**src/rtl/ext_sram_ctrl.sv**
```systemverilog
// ext_sram_ctrl: turns each 32-bit busmux word access into byte-wide cycles on
// an external asynchronous 8-bit SRAM. Every byte takes a SETUP cycle, a STROBE
// phase stretched by WAIT_STATES, and a HOLD cycle. The CPU is held through the
// busmux stall input until the DONE cycle, when data_read is valid.
module ext_sram_ctrl #(
  parameter int ADDR_WIDTH  = 19,
  parameter int WAIT_STATES = 1
) (
  input  logic                  clock,
  input  logic                  reset,
  input  logic [31:0]           addr,
  input  logic [31:0]           data_write,
  input  logic [3:0]            data_we,
  input  logic                  cs_n,
  output logic [31:0]           data_read,
  output logic                  stall,
  output logic [ADDR_WIDTH-1:0] sram_addr,
  output logic [7:0]            sram_data_o,
  input  logic [7:0]            sram_data_i,
  output logic                  sram_ce_n,
  output logic                  sram_oe_n,
  output logic                  sram_we_n
);

  typedef enum logic [2:0] {IDLE, SETUP, STROBE, HOLD, DONE} state_e;

  localparam logic [3:0] WaitLoad = 4'(WAIT_STATES);

  state_e                state_q, state_d;
  logic [ADDR_WIDTH-3:0] wordAddr_q, wordAddr_d;
  logic [31:0]           wdata_q, wdata_d;
  logic [3:0]            pending_q, pending_d;
  logic                  read_q, read_d;
  logic [1:0]            lane_q, lane_d;
  logic [3:0]            wait_q, wait_d;
  logic [31:0]           rdata_q, rdata_d;
  logic [1:0]            nextLane;
  logic [1:0]            curLane;
  logic                  unusedAddrBits;

  // Byte offset and bits above the SRAM window play no part in the access.
  assign unusedAddrBits = ^{addr[31:ADDR_WIDTH], addr[1:0]};
  assign data_read      = rdata_q;

  // Lowest lane still waiting for its SRAM cycle; unselected write lanes are
  // never in the pending mask, so they cost no cycles at all.
  always_comb begin
    nextLane = 2'd3;
    if (pending_q[0])      nextLane = 2'd0;
    else if (pending_q[1]) nextLane = 2'd1;
    else if (pending_q[2]) nextLane = 2'd2;
  end

  // External address/data bus: SETUP shows the lane being picked, the later
  // phases keep showing the lane that was committed on leaving SETUP.
  always_comb begin
    curLane   = (state_q == SETUP) ? nextLane : lane_q;
    sram_addr = {wordAddr_q, curLane};
    case (curLane)
      2'd0:    sram_data_o = wdata_q[7:0];
      2'd1:    sram_data_o = wdata_q[15:8];
      2'd2:    sram_data_o = wdata_q[23:16];
      default: sram_data_o = wdata_q[31:24];
    endcase
  end

  // State and latched request; reset aborts any access in flight.
  always_ff @(posedge clock or negedge reset) begin
    if (!reset) begin
      state_q    <= IDLE;
      wordAddr_q <= '0;
      wdata_q    <= '0;
      pending_q  <= '0;
      read_q     <= 1'b0;
      lane_q     <= 2'd0;
      wait_q     <= 4'd0;
      rdata_q    <= '0;
    end else begin
      state_q    <= state_d;
      wordAddr_q <= wordAddr_d;
      wdata_q    <= wdata_d;
      pending_q  <= pending_d;
      read_q     <= read_d;
      lane_q     <= lane_d;
      wait_q     <= wait_d;
      rdata_q    <= rdata_d;
    end
  end

  // Sequencer: next state, strobes and CPU stall.
  always_comb begin
    state_d    = state_q;
    wordAddr_d = wordAddr_q;
    wdata_d    = wdata_q;
    pending_d  = pending_q;
    read_d     = read_q;
    lane_d     = lane_q;
    wait_d     = wait_q;
    rdata_d    = rdata_q;
    sram_ce_n  = 1'b1;
    sram_oe_n  = 1'b1;
    sram_we_n  = 1'b1;
    stall      = 1'b0;
    case (state_q)
      IDLE: begin
        stall = !cs_n && reset;
        if (!cs_n) begin
          wordAddr_d = addr[ADDR_WIDTH-1:2];
          wdata_d    = data_write;
          read_d     = (data_we == 4'b0000);
          pending_d  = (data_we == 4'b0000) ? 4'b1111 : data_we;
          state_d    = SETUP;
        end
      end
      SETUP: begin
        stall     = 1'b1;
        sram_ce_n = 1'b0;
        lane_d    = nextLane;
        pending_d = pending_q & ~(4'b0001 << nextLane);
        wait_d    = WaitLoad;
        state_d   = STROBE;
      end
      STROBE: begin
        stall     = 1'b1;
        sram_ce_n = 1'b0;
        sram_oe_n = !read_q;
        sram_we_n = read_q;
        if (wait_q == 4'd0) begin
          state_d = HOLD;
          if (read_q) begin
            case (lane_q)
              2'd0:    rdata_d[7:0]   = sram_data_i;
              2'd1:    rdata_d[15:8]  = sram_data_i;
              2'd2:    rdata_d[23:16] = sram_data_i;
              default: rdata_d[31:24] = sram_data_i;
            endcase
          end
        end else begin
          wait_d = wait_q - 4'd1;
        end
      end
      HOLD: begin
        stall     = 1'b1;
        sram_ce_n = 1'b0;
        state_d   = (pending_q != 4'b0000) ? SETUP : DONE;
      end
      DONE: begin
        state_d = IDLE;
      end
      default: begin
        state_d = IDLE;
      end
    endcase
  end

endmodule

```
**config.mk**
```make
export PLATFORM = ihp-sg13g2
export DESIGN_NAME = ext_sram_ctrl
export DESIGN_NICKNAME = d
export VERILOG_FILES = /design/src/rtl/ext_sram_ctrl.sv
export SDC_FILE = /design/constraint.sdc
export NUM_CORES = 1
export LEC_CHECK = 0
export BUFFER_PORTS_ARGS = -buffer_cell sg13g2_buf_2
export CAP_MARGIN = 20
export CORE_MARGIN = 30
export CORE_UTILIZATION = 30
export CTS_CLUSTER_DIAMETER = 200
export DETAILED_ROUTE_END_ITERATION = 6
export GPL_TIMING_DRIVEN = 0
export HOLD_SLACK_MARGIN = 0.12
export SYNTH_ARGS = -nofsm -noshare
export SYNTH_HDL_FRONTEND = slang
export SYNTH_SLANG_ARGS = --single-unit
```
**constraint.sdc**
```tcl
create_clock -name clock -period 2 [get_ports clock]
set_input_delay 0 -clock clock [delete_from_list [all_inputs] [get_ports clock]]
set_output_delay 0 -clock clock [all_outputs]
set_load 0.01 [all_outputs]
```
## Yosys cells after proc, flatten, opt, wreduce, memory -nomap -nowiden

Cells that the tools add are included.
Widths: inputs -> output; s select.

- $add $sub $neg: 1
- Multipliers: 0
- Divide/modulo/power cells: 0
- $lt $le $gt $ge: 0
- Eq/ne operators: 10
- Shift operators: 1
- Muxes and demuxes: 18
- Bitwise operators: 4
- Reductions and logical operators: 21

Operator list:

| cell | count |
|---|---|
| $pmux 8 s3 | 1 |
| $pmux 4 s2 | 2 |
| $reduce_and 4->1 | 4 |
| $mux 4 | 3 |
| $pmux 3 s4 | 1 |
| $mux 3 | 3 |
| $logic_not 4->1 | 2 |
| $reduce_and 2->1 | 4 |
| $eq 3x2->1 const B | 2 |
| $mux 2 | 3 |
| $ne 2x2->1 const B | 3 |
| $reduce_or 3->1 | 2 |
| $and 4x4->4 | 1 |
| $eq 2x1->1 const B | 2 |
| $eq 2x2->1 const B | 2 |
| $logic_not 2->1 | 2 |
| $mux 1 | 4 |
| $not 4->4 | 1 |
| $reduce_bool 2->1 | 2 |
| $reduce_bool 4->1 | 1 |
| $shl 1x2->4 const A | 1 |
| $sub 4x1->4 const B | 1 |
| $eq 3x1->1 const B | 1 |
| $logic_not 3->1 | 1 |
| other kinds (4) | 6 |

- Bits in registers: 95
- Bits in latches: 0
- RAM bits: 0
- Bits in read-only memories: 0
- Input port bits: 79
- Output and inout bits: 63
- Word-level logic and storage cells: 66
- Memories: 0

## Depth between registers and ports, before layout

Gate-level depths: netlist of the first run.

- Depth after elaboration: 7
- Gate-level depth with buffers: 5
- Mapped depth without buffers: 4

## Least setup slack after synthesis of the first run

Ideal clock, no wire load.

- Kind: reg-to-reg
- From: register wait_q[0]
- To: register rdata_q[10] (netlist: data_read[10])
- Library setup time: 0.122 ns
- Arrival: 1.204 ns
- Required time: 1.878 ns
- Path slack: 0.674 ns
- Stages on the path, launching flop included: 5
- Path buffers: 0
- Clock period less this slack: 1.326 ns
- Cells stage by stage: dfrbpq_1 -> nor4_2 -> nand4_1 -> nor3_2 -> mux2_1

- Cells in the longest elaborated chain, start to end: 2

Ends and longest elaborated chain:

| element | RTL line | source |
|---|---|---|
| start, declared | 35 | `logic [3:0] wait_q, wait_d;` |
| start signal, assigned | 85 | `wait_q <= wait_d;` |
| $logic_not 4->1 | 128 | `if (wait_q == 4'd0) begin` |
| $reduce_and 4->1 (no source line) | n/a |  |
| end signal, assigned | 86 | `rdata_q <= rdata_d;` |
| end, declared | 36 | `logic [31:0] rdata_q, rdata_d;` |

Every way passes these cells.
A chain may end at the register's enable or synchronous reset.

## Worst setup path in the final report of the first run

- From: register state_q[0]
- To: register pending_q[3]

- Cells in the longest elaborated chain, start to end: 3
- Elaborated cells between the ends (all ways): 6
- Those cells by class: eq/ne (2); mux (1); reduce/logical (3)

Ends and longest elaborated chain:

| element | RTL line | source |
|---|---|---|
| start, declared | 29 | `state_e state_q, state_d;` |
| start signal, assigned | 79 | `state_q <= state_d;` |
| $eq 3x1->1 / $logic_not 3->1 (equally long branches) | 104 | `case (state_q)` |
| $reduce_bool 2->1 (no source line) / $ne 2x2->1 (equally long branches) | n/a |  |
| $reduce_and 2->1 (no source line) | n/a |  |
| end signal, assigned | 82 | `pending_q <= pending_d;` |
| end, declared | 32 | `logic [3:0] pending_q, pending_d;` |

Parallel ways exist; a longest one is shown, timed or not.

==> metrics, run 1 <==
vias in the first global route 3249; Synth warnings 1; vias 2901; number of routed nets with antenna violations 0; status finished, violations left; clk slew on worst S/H paths 0.03 ns; Clock Latency Late Sink 0.30 ns; DR WL/cell 36.8 um; Initial Utilization 30.7%; Layout Nets 574; register area share after synthesis 65.0%; io pins 142; CP required 2.17 ns; min-delay worst type input port to async pin; Starting DRT DRC Count 91; synth-to-layout area growth 44.3%; CP Data Arrival Time 1.98 ns; kind of critical path flip-flop to flip-flop; via/cell ratio 5.87; max-slew violation count 0; first-pass GRT wire length 26200 um; gr ovfl total 0; post-synth top area cell dfrbpq_1; Final period util 90.7%; top cells by count, synth dfrbpq_1, mux2_1, o21ai_1, inv_1, mux4_1; fmax 551 MHz; r2r setup slk 0.19 ns; worst r2r src state_q[0]; Cell Area, Placed 0.00849 mm^2; Seq cells post-synth 95; dominant cells by area after synthesis dfrbpq_1, mux2_1, mux4_1; post-synth top area share 65.0%; slowest stage delay, CP 0.40 ns; startpoint types flip-flop; Synth cell types 23; final instance area 0.0103 mm^2; Final HPWL DP 13700 um; Setup crit end kind flip-flop; max_slew headroom 82.0%; # port buffers 126; number of remaining DRC errors 0; die height 214 um; top-count cell post-synth dfrbpq_1; Main synth FF type dfrbpq_1; pwr dens 749 mW/mm^2; leak pwr 908 nW; Horiz. Die Dim 214 um; clock tree buffer depth 2; proportion of layout cells with a drive suffix above 1 31.0%; area of the die 0.0460 mm^2; total global-route track usage 5.33%; Antenna diodes 0; synthesized area per cell 27.7 um^2; cts bufs inserted 17; GPL Wtd Cong 0.571; final hold viol count 0; H-tree levels 4; Filler Cell Count 1298; Crit-path slowest cell dlygate4sd3_1; cell count of the worst reg-to-reg path 8; Crit Path Max Fanout 8; fin crit period 1.81 ns; buffers and inverters on the worst path 5; total negative slack 0 ns; clock skew 0.00490 ns; initial antenna violation count 0; Cell Chain, Critical Path nor4_1 > buf_1 > buf_1 > buf_1 > buf_1 > o21ai_1 > dlygate4sd3_1 > o21ai_1; CTS tree done; Mapped Nets 337; cell family with the largest share of critical-path delay buffers and inverters; Top cell by count, worst path buf_1; Setup-failing EPs final 0; failing checks max-fanout violations; MaxCap Viol Count 0; DR pass1 iterations 4; Tightest Pin Transition 0.452 ns; max-fanout violation count 1; # rows 40; tapcell count 0; clk root buf buf_8; RSZ-0062 raised after global routing false; Peak VDD IR 4.65 mV; FF-to-FF End pending_q[3]; post-synthesis cell count 258; largest net degree at the start of global routing 17; synthesized cell area 0.00716 mm^2; detailed-route wire length 18200 um; core footprint 0.0233 mm^2; Sink Count 95
==> timing repair <==
action,in CTS,in global routing
hold buffers,66,0
gates resized for setup,0,2
hold endpoints to repair,87,0
setup buffers,0,0
setup endpoints to repair,0,6
==> final cells by class <==
type | count | area, um^2 | share of cell area (%)
clock buffer | 17 | 749 | 7.26
timing repair buffer | 218 | 2410 | 23.4
clock inverter | 1 | 5.44 | 0.0527
multi-input combinational | 142 | 2370 | 22.9
inverter | 12 | 65.3 | 0.633
sequential | 95 | 4650 | 45.1
buffer | 9 | 68.9 | 0.668
==> power breakdown <==
| part | switching [mW] | internal [mW] | total (mW) |
|---|---|---|---|
| clock network | 0.564 | 1.20 | 1.76 |
| registers | 0.281 | 3.57 | 3.85 |
| logic | 0.893 | 1.23 | 2.12 |
| total | 1.74 | 6.00 | 7.74 |
==> logic make-up after synthesis <==
kind of cell / synth area share [%]
compound gates: 2.41
buf+inv: 1.88
flops: 65.0
mux: 26.6
simple gates: 4.06
==> worst reg2reg max path, stage delays in order (launching register included) <==
cell and delay, ns:
dfrbpq_1 0.23, nor4_1 0.20, buf_1 0.14, buf_1 0.21
buf_1 0.17, buf_1 0.21, o21ai_1 0.08, dlygate4sd3_1 0.40
o21ai_1 0.04
==> metrics by stage <==
stage          util [%]  power (mW)  instances  hold slack, ns  setup WS, ns
6_report           44.3        7.74        494           0.201         0.185
5_1_grt            44.3        8.06        494           0.231        0.0334
4_1_cts            44.3        7.80        494           0.220        0.0765
3_5_place_dp       36.4        5.91        410           0.190         0.330
3_3_place_gp       35.6        5.81        384           0.189         0.376
2_1_floorplan         -        5.00        258          0.0970         0.674
==> flip-flops by register name, summed over array words and instances, names as in the netlist <==
name and cells:
data_read 32, wdata_q 32, wordAddr_q 17, pending_q 4
wait_q 4, state_q 3, lane_q 2, read_q 1
==> cells in the final DEF, fill, tap and decap left out <==
cell           count
nor3_1             3
mux4_1             8
and3_1             1
nand3_1            1
dlygate4sd3_1     66
a21o_1             1
inv_1             13
nor4_1             5
nand4_1            1
a221oi_1           1
mux2_1            86
nor3_2             3
buf_8              1
nand3b_1           1
nand2b_1           2
nor2_1             4
a21oi_1            3
nor2b_1            1
buf_16            16
o21ai_1           13
mux2_2             2
nand2_1            5
buf_1             31
nor4_2             1
dfrbpq_1          95
buf_2            130
==> how the worst max path moves through the flow <==
stage                          start              to  slack (ns)  cells after the start
after floorplan            wait_q[0]   data_read[10]        0.67                      4
after global placement     wait_q[0]   data_read[23]        0.38                      4
after detailed placement   wait_q[0]   data_read[23]        0.33                      4
after CTS                 state_q[2]  sram_data_o[2]        0.08                      8
after global routing      state_q[0]    pending_q[0]        0.03                      8
final                     state_q[0]    pending_q[3]        0.19                      8
==> layer usage <==
metal | vias up | track usage [%] | wire length [um]
Metal1 | 1503 | - | -
Metal2 | 1372 | 12.6 | 9320
Metal3 | 26 | 9.10 | 8770
Metal4 | 0 | 0 | 110
Metal5 | - | 0 | 0
(Power assumes the default switching activity.)
==> inputs of run 2 (changes only) <==
- ABC_AREA: not set -> 1
- CORE_MARGIN: 30 -> not set
- CTS_CLUSTER_DIAMETER: 200 -> 60
==> run 2 against run 1 <==
Effect of this change:
- the run still ends with max-fanout violations unresolved
- combinational power rose by 26%
- sequential cell count did not move
- via count rose by 26%
- critical path type is now flip-flop to primary output
- synthesized area rose by 6.3%
- sequential power rose by 4%
- clock skew fell by 0.0019 ns
- total power rose by 8.9%
- global-route usage rose by 1.1 points
- final cell count rose by 33%
- critical endpoint is now sram_data_o[6]
- wire length fell by 1.6%
- setup slack improved by 0.0014 ns
- synthesized cell count rose by 59%
==> metrics, run 2 <==
status finished, violations left; failing checks max-fanout violations; fin cells 657 (+33%); top cells by count, synth dfrbpq_1, nand2_1, o21ai_1, inv_1, mux2_1; gr ovfl total 0 (unchanged); leak pwr 949 nW (+4.5%); worst hold path cell count 4; DR pass1 iterations 4 (unchanged); Clock Latency Late Sink 0.30 ns (about the same); cts bufs inserted 17 (unchanged); pwr dens 772 mW/mm^2 (+3.0%); Placed Instances 567 (+38%); Initial Utilization 30.9% (+0.17 points); synthesized cell area 0.00760 mm^2 (+6.3%); clk slew on worst S/H paths 0.03 ns (about the same); area of the die 0.0377 mm^2 (-18%); Seq cells post-synth 95 (unchanged); synthesized area per cell 18.6 um^2 (-33%); Post-Place Setup Slack 0.396 ns (+0.0666 ns); Final HPWL DP 13500 um (-1.6%); vias in the first global route 3878 (+19%); tapcell count 0 (unchanged); hold endpoint wdata_q[0]; Synth cell types 22 (-4.3%); largest family of logic cells by synthesized area simple AND/OR/NAND/NOR gates; clock skew 0.00298 ns (-0.00192 ns); Cell Chain, Critical Path inv_1 > nand3_1 > buf_4 > buf_1 > nand2_2 > nand2_2 > buf_2 > buf_8 > buf_1 > nor3_1 > nor2_1 > nand2_1 > buf_2; Mapped Nets 488 (+45%); top-count cell post-synth dfrbpq_1; Setup crit end kind primary output; post-synthesis mux area share 7.87% (-19 points); startpoint types flip-flop; Setup-failing EPs final 0 (unchanged); Layout Nets 737 (+28%); final instance area 0.0109 mm^2 (+5.7%); complex-gate fraction of the synthesized area 7.80% (+5.4 points); post-synth top area cell dfrbpq_1; cell family with the largest share of critical-path delay buffers and inverters; die height 194 um (-9.4%); MaxCap Viol Count 0 (unchanged); via/cell ratio 5.58 (-4.9%); CTS tree done; Fin Hold WS 0.251 ns (+0.0505 ns); Worst Setup Slack, final 0.187 ns (+0.00143 ns); core footprint 0.0246 mm^2 (+5.7%); Hold Crit Start data_write[0]; FF-to-FF End wdata_q[5]; RSZ-0062 raised after global routing false; detailed-route wire length 17900 um (-1.6%); Final period util 90.7% (about the same); worst r2r src state_q[2]; post-synth top area share 61.2% (-3.8 points); post-layout util 44.3% (about the same); # rows 41 (+2.5%); GPL Wtd Cong 0.558 (-2.2%); Crit Path Max Fanout 8 (unchanged); Tot Pwr 8.42 mW (+8.9%); max-slew violation count 0 (unchanged); min-delay worst type input port to flip-flop; cell count of the worst reg-to-reg path 9 (+1); final hold viol count 0 (unchanged); CP required 2.00 ns (-0.17 ns); Starting DRT DRC Count 194 (+110%); post-synthesis xor/xnor area fraction 0% (unchanged); fin crit period 1.81 ns (-0.00143 ns); proportion of layout cells with a drive suffix above 1 26.5% (-4.5 points); register area share after synthesis 61.2% (-3.8 points); Sink Count 95 (unchanged); CP Data Arrival Time 1.81 ns (-0.17 ns); total global-route track usage 6.47% (+1.1 points); Tightest Pin Transition 0.352 ns (-0.100 ns); most frequent cells in the layout buf_2, dfrbpq_1, nand2_1; clk root buf buf_8; vias 3669 (+26%); Synth warnings 1 (unchanged); fmax 551 MHz (about the same); DR WL/cell 27.2 um (-26%); post-synthesis cell count 409 (+59%); r2r setup slk 0.32 ns (+0.13 ns); Peak VDD IR 5.63 mV (+21%); kind of critical path flip-flop to primary output; total negative slack 0 ns (unchanged); max-fanout violation count 1 (unchanged); buffers and inverters on the worst path 7 (+2); Antenna diodes 0 (unchanged); clock tree buffer depth 2 (unchanged); H-tree levels 4 (unchanged); slowest stage delay, CP 0.24 ns (-0.16 ns); number of remaining DRC errors 0 (unchanged); io pins 142 (unchanged); largest net degree at the start of global routing 17 (unchanged); initial antenna violation count 0 (unchanged); max_slew headroom 86.0% (+4.0 points); synth-to-layout area growth 43.5%; Post-CTS Setup Bufs 0 (unchanged); number of routed nets with antenna violations 0 (unchanged); Crit-path slowest cell dfrbpq_1; Horiz. Die Dim 194 um (-9.4%); dominant cells by area after synthesis dfrbpq_1, mux2_1, nand2_1; most common cell after layout, fill and taps aside buf_2; Main synth FF type dfrbpq_1; simple-gate portion of the synthesized area 17.2% (+13 points); Cell Area, Placed 0.00898 mm^2 (+5.8%); first-pass GRT wire length 27100 um (+3.4%); # port buffers 126 (unchanged)
[run 2: cell count changes in the layout (fill, tap and decap cells not counted), moves of 8 or more]
cell / previous run / this run
nand2_1: 5 / 76
mux2_1: 86 / 33
o21ai_1: 13 / 59
inv_1: 13 / 41
nor2_1: 4 / 27
nor2b_1: 1 / 16
nor3_1: 3 / 17
nand2_2: 0 / 9
mux4_1: 8 / 0
[run 2: how the worst max path moves through the flow]
stage,start,to,depth (start not counted)
after floorplan,state_q[2],wordAddr_q[0],5
after global placement,reset,data_read[10],1
after detailed placement,state_q[2],sram_data_o[0],13
after CTS,state_q[2],sram_data_o[0],13
after global routing,state_q[2],sram_data_o[0],13
final,state_q[2],sram_data_o[6],13
[run 2: cell families after synthesis]
group / after synthesis
muxes: 33
and+or+nand+nor: 160
buffers and inverters: 56
AOI/OAI and AO/OA: 65
DFF: 95
[run 2: cell type report]
| type | instances | area, um^2 |
|---|---|---|
| clock inverter | 1 | 5.44 |
| clock buffer | 17 | 749 |
| fill | 1447 | 13700 |
| buffer | 15 | 220 |
| multi-input combinational | 258 | 2500 |
| inverter | 41 | 229 |
| sequential | 95 | 4650 |
| timing repair buffer | 230 | 2550 |
[run 2: per-layer routing]
metal,GRT usage [%],vias up,wire [um]
Metal4,0,0,427
Metal2,16.7,1682,9990
Metal1,-,1913,-
Metal5,0,-,0
Metal3,9.85,74,7490
[run 2: power by group]
part | switching (mW) | internal [mW]
clock network | 0.555 | 1.20
logic | 1.36 | 1.31
registers | 0.275 | 3.73
[run 2: tightest hold or removal path, stage by stage]
cell,delay (ns)
dlygate4sd3_1,0.36
buf_2,0.08
nand2_1,0.04
o21ai_1,0.04
[run 2: what timing repair did]
| action | 4_1_cts | 5_1_grt |
|---|---|---|
| hold endpoints to repair | 92 | 0 |
| hold buffers | 72 | 0 |
| endpoints found under the setup margin | 0 | 6 |
| resized for setup | 0 | 1 |
==> inputs of run 3 (changes only) <==
- ABC_AREA: 1 -> not set
==> run 3 against run 2 <==
Effect of this change:
- the flow still finishes with violations (max-fanout violations)
- hold slack improved by 0.0038 ns
- setup slack improved by 0.039 ns
- non-clock buffer count fell by 18
- critical endpoint is now sram_data_o[5]
==> metrics, run 3 (same netlist as run 1, synthesis figures left out) <==
Layout Nets 574 (-22%); GPL Wtd Cong 0.565 (+1.3%); number of remaining DRC errors 0 (unchanged); r2r setup slk 0.23 ns (-0.09 ns); CTS tree done; H-tree levels 4 (unchanged); most frequent cells in the layout buf_2, dfrbpq_1, mux2_1; Horiz. Die Dim 189 um (-2.5%); via/cell ratio 5.86 (+4.9%); total negative slack 0 ns (unchanged); Filler Cell Count 1307 (-9.7%); Setup crit end kind primary output; DR WL/cell 33.1 um (+21%); largest net degree at the start of global routing 17 (unchanged); die height 189 um (-2.5%); max_slew headroom 81.5% (-4.4 points); Hold Crit Start addr[11]; fmax 564 MHz (+2.2%); leak pwr 906 nW (-4.5%); clk slew on worst S/H paths 0.03 ns (about the same); most common cell after layout, fill and taps aside buf_2; MaxCap Viol Count 0 (unchanged); total global-route track usage 6.19% (-0.28 points); detailed-route wire length 16300 um (-8.7%); worst r2r src state_q[0]; Post-CTS Setup Bufs 0 (unchanged); cts bufs inserted 17 (unchanged); final instance area 0.0103 mm^2 (-5.3%); proportion of layout cells with a drive suffix above 1 31.2% (+4.7 points); # rows 40 (-2.4%); Clock Latency Late Sink 0.30 ns (about the same); Peak VDD IR 12.0 mV (+110%); # port buffers 126 (unchanged); status finished, violations left; area of the die 0.0359 mm^2 (-4.8%); max-slew violation count 0 (unchanged); Final period util 88.7% (-2.0 points); cell count of the worst reg-to-reg path 8 (-1); worst hold path cell count 3 (-1); synth-to-layout area growth 44.4%; DR pass1 iterations 4 (unchanged); CP Data Arrival Time 1.77 ns (-0.04 ns); initial antenna violation count 0 (unchanged); final hold viol count 0 (unchanged); Crit Path Max Fanout 8 (unchanged); Worst Setup Slack, final 0.226 ns (+0.0394 ns); failing checks max-fanout violations; Sink Count 95 (unchanged); RSZ-0062 raised after global routing false; Cell Area, Placed 0.00848 mm^2 (-5.6%); Final HPWL DP 11700 um (-13%); tapcell count 0 (unchanged); gr ovfl total 0 (unchanged); fin crit period 1.77 ns (-0.0394 ns); number of routed nets with antenna violations 0 (unchanged); pwr dens 742 mW/mm^2 (-3.8%); first-pass GRT wire length 24400 um (-9.7%); kind of critical path flip-flop to primary output; hold endpoint wordAddr_q[9]; clock tree buffer depth 2 (unchanged); core footprint 0.0233 mm^2 (-5.4%); Antenna diodes 0 (unchanged); Starting DRT DRC Count 131 (-32%); startpoint types flip-flop; clk root buf buf_8; io pins 142 (unchanged); CP required 2.00 ns (about the same); max-fanout violation count 1 (unchanged); Tightest Pin Transition 0.463 ns (+0.111 ns); Setup-failing EPs final 0 (unchanged); vias 2894 (-21%); FF-to-FF End pending_q[0]; vias in the first global route 3251 (-16%); Fin Hold WS 0.255 ns (+0.00383 ns); Post-Place Setup Slack 0.342 ns (-0.0538 ns); clock skew 0.0134 ns (+0.0104 ns); Initial Utilization 30.7% (-0.17 points); min-delay worst type input port to flip-flop
-- run 3: changes by cell type in the layout (fill, tap and decap cells not counted), moves of 4 or more --
cell	previous run	this run
nor2b_1	16	1
nand2_1	76	5
buf_4	5	0
nor2_1	27	4
buf_8	5	1
dlygate4sd3_1	72	67
inv_1	41	13
mux4_1	0	8
nand2_2	9	0
nor3_1	17	3
nor2_2	4	0
mux2_1	33	86
o21ai_1	59	13
-- run 3: critical path: stages, from the launching register on --
cell      delay, ns
dfrbpq_1       0.21
nor2_1         0.10
nand2_1        0.08
buf_1          0.18
mux2_1         0.17
buf_1          0.13
buf_2          0.21
mux4_1         0.29
buf_2          0.10
-- run 3: how the worst max path moves through the flow --
stage	startpoint	end	cells after the start
after detailed placement	wait_q[0]	data_read[18]	4
after global placement	wait_q[0]	data_read[31]	4
after floorplan	wait_q[0]	data_read[10]	4
after CTS	state_q[1]	sram_data_o[2]	8
after global routing	state_q[2]	sram_data_o[5]	8
final	state_q[1]	sram_data_o[5]	8
-- run 3: layer usage --
metal	GRT usage (%)	wire length (um)	vias up	share of wire [%]
Metal5	0	0	-	0
Metal1	-	-	1495	-
Metal3	10.3	7620	33	47
Metal4	0.149	215	0	1.3
Metal2	14.8	8510	1366	52
-- run 3: power by group --
group	total, mW	internal (mW)	switching, mW
clock	1.76	1.20	0.563
combinational	2.06	1.23	0.834
sequential	3.85	3.57	0.277
total	7.67	6.00	1.67
-- run 3: cell type report --
| cell class | instances | area (um^2) | area share (%) |
|---|---|---|---|
| plain buffers | 9 | 68.9 | 0.667 |
| clock buffers | 17 | 749 | 7.25 |
| repair buffers | 218 | 2420 | 23.5 |
| clock inverters | 1 | 5.44 | 0.0527 |
| inverters | 12 | 65.3 | 0.632 |
| flip-flops and latches | 95 | 4650 | 45.0 |
| multi-input cells | 142 | 2370 | 22.9 |
-- run 3: per-stage QoR --
stage / utilization [%] / total power, mW / std cells
CTS: 44.3 / 7.72 / 494
detailed placement: 36.4 / 5.84 / 409
global route: 44.4 / 8.00 / 494
global placement: 35.6 / 5.77 / 384
finish: 44.4 / 7.67 / 494
floorplan: - / 5.00 / 258
-- run 3: timing repair --
item / CTS / global route
resized for setup: 0 / 3
hold buffers: 67 / 0
endpoints found under the setup margin: 0 / 10
hold endpoints to repair: 90 / 0
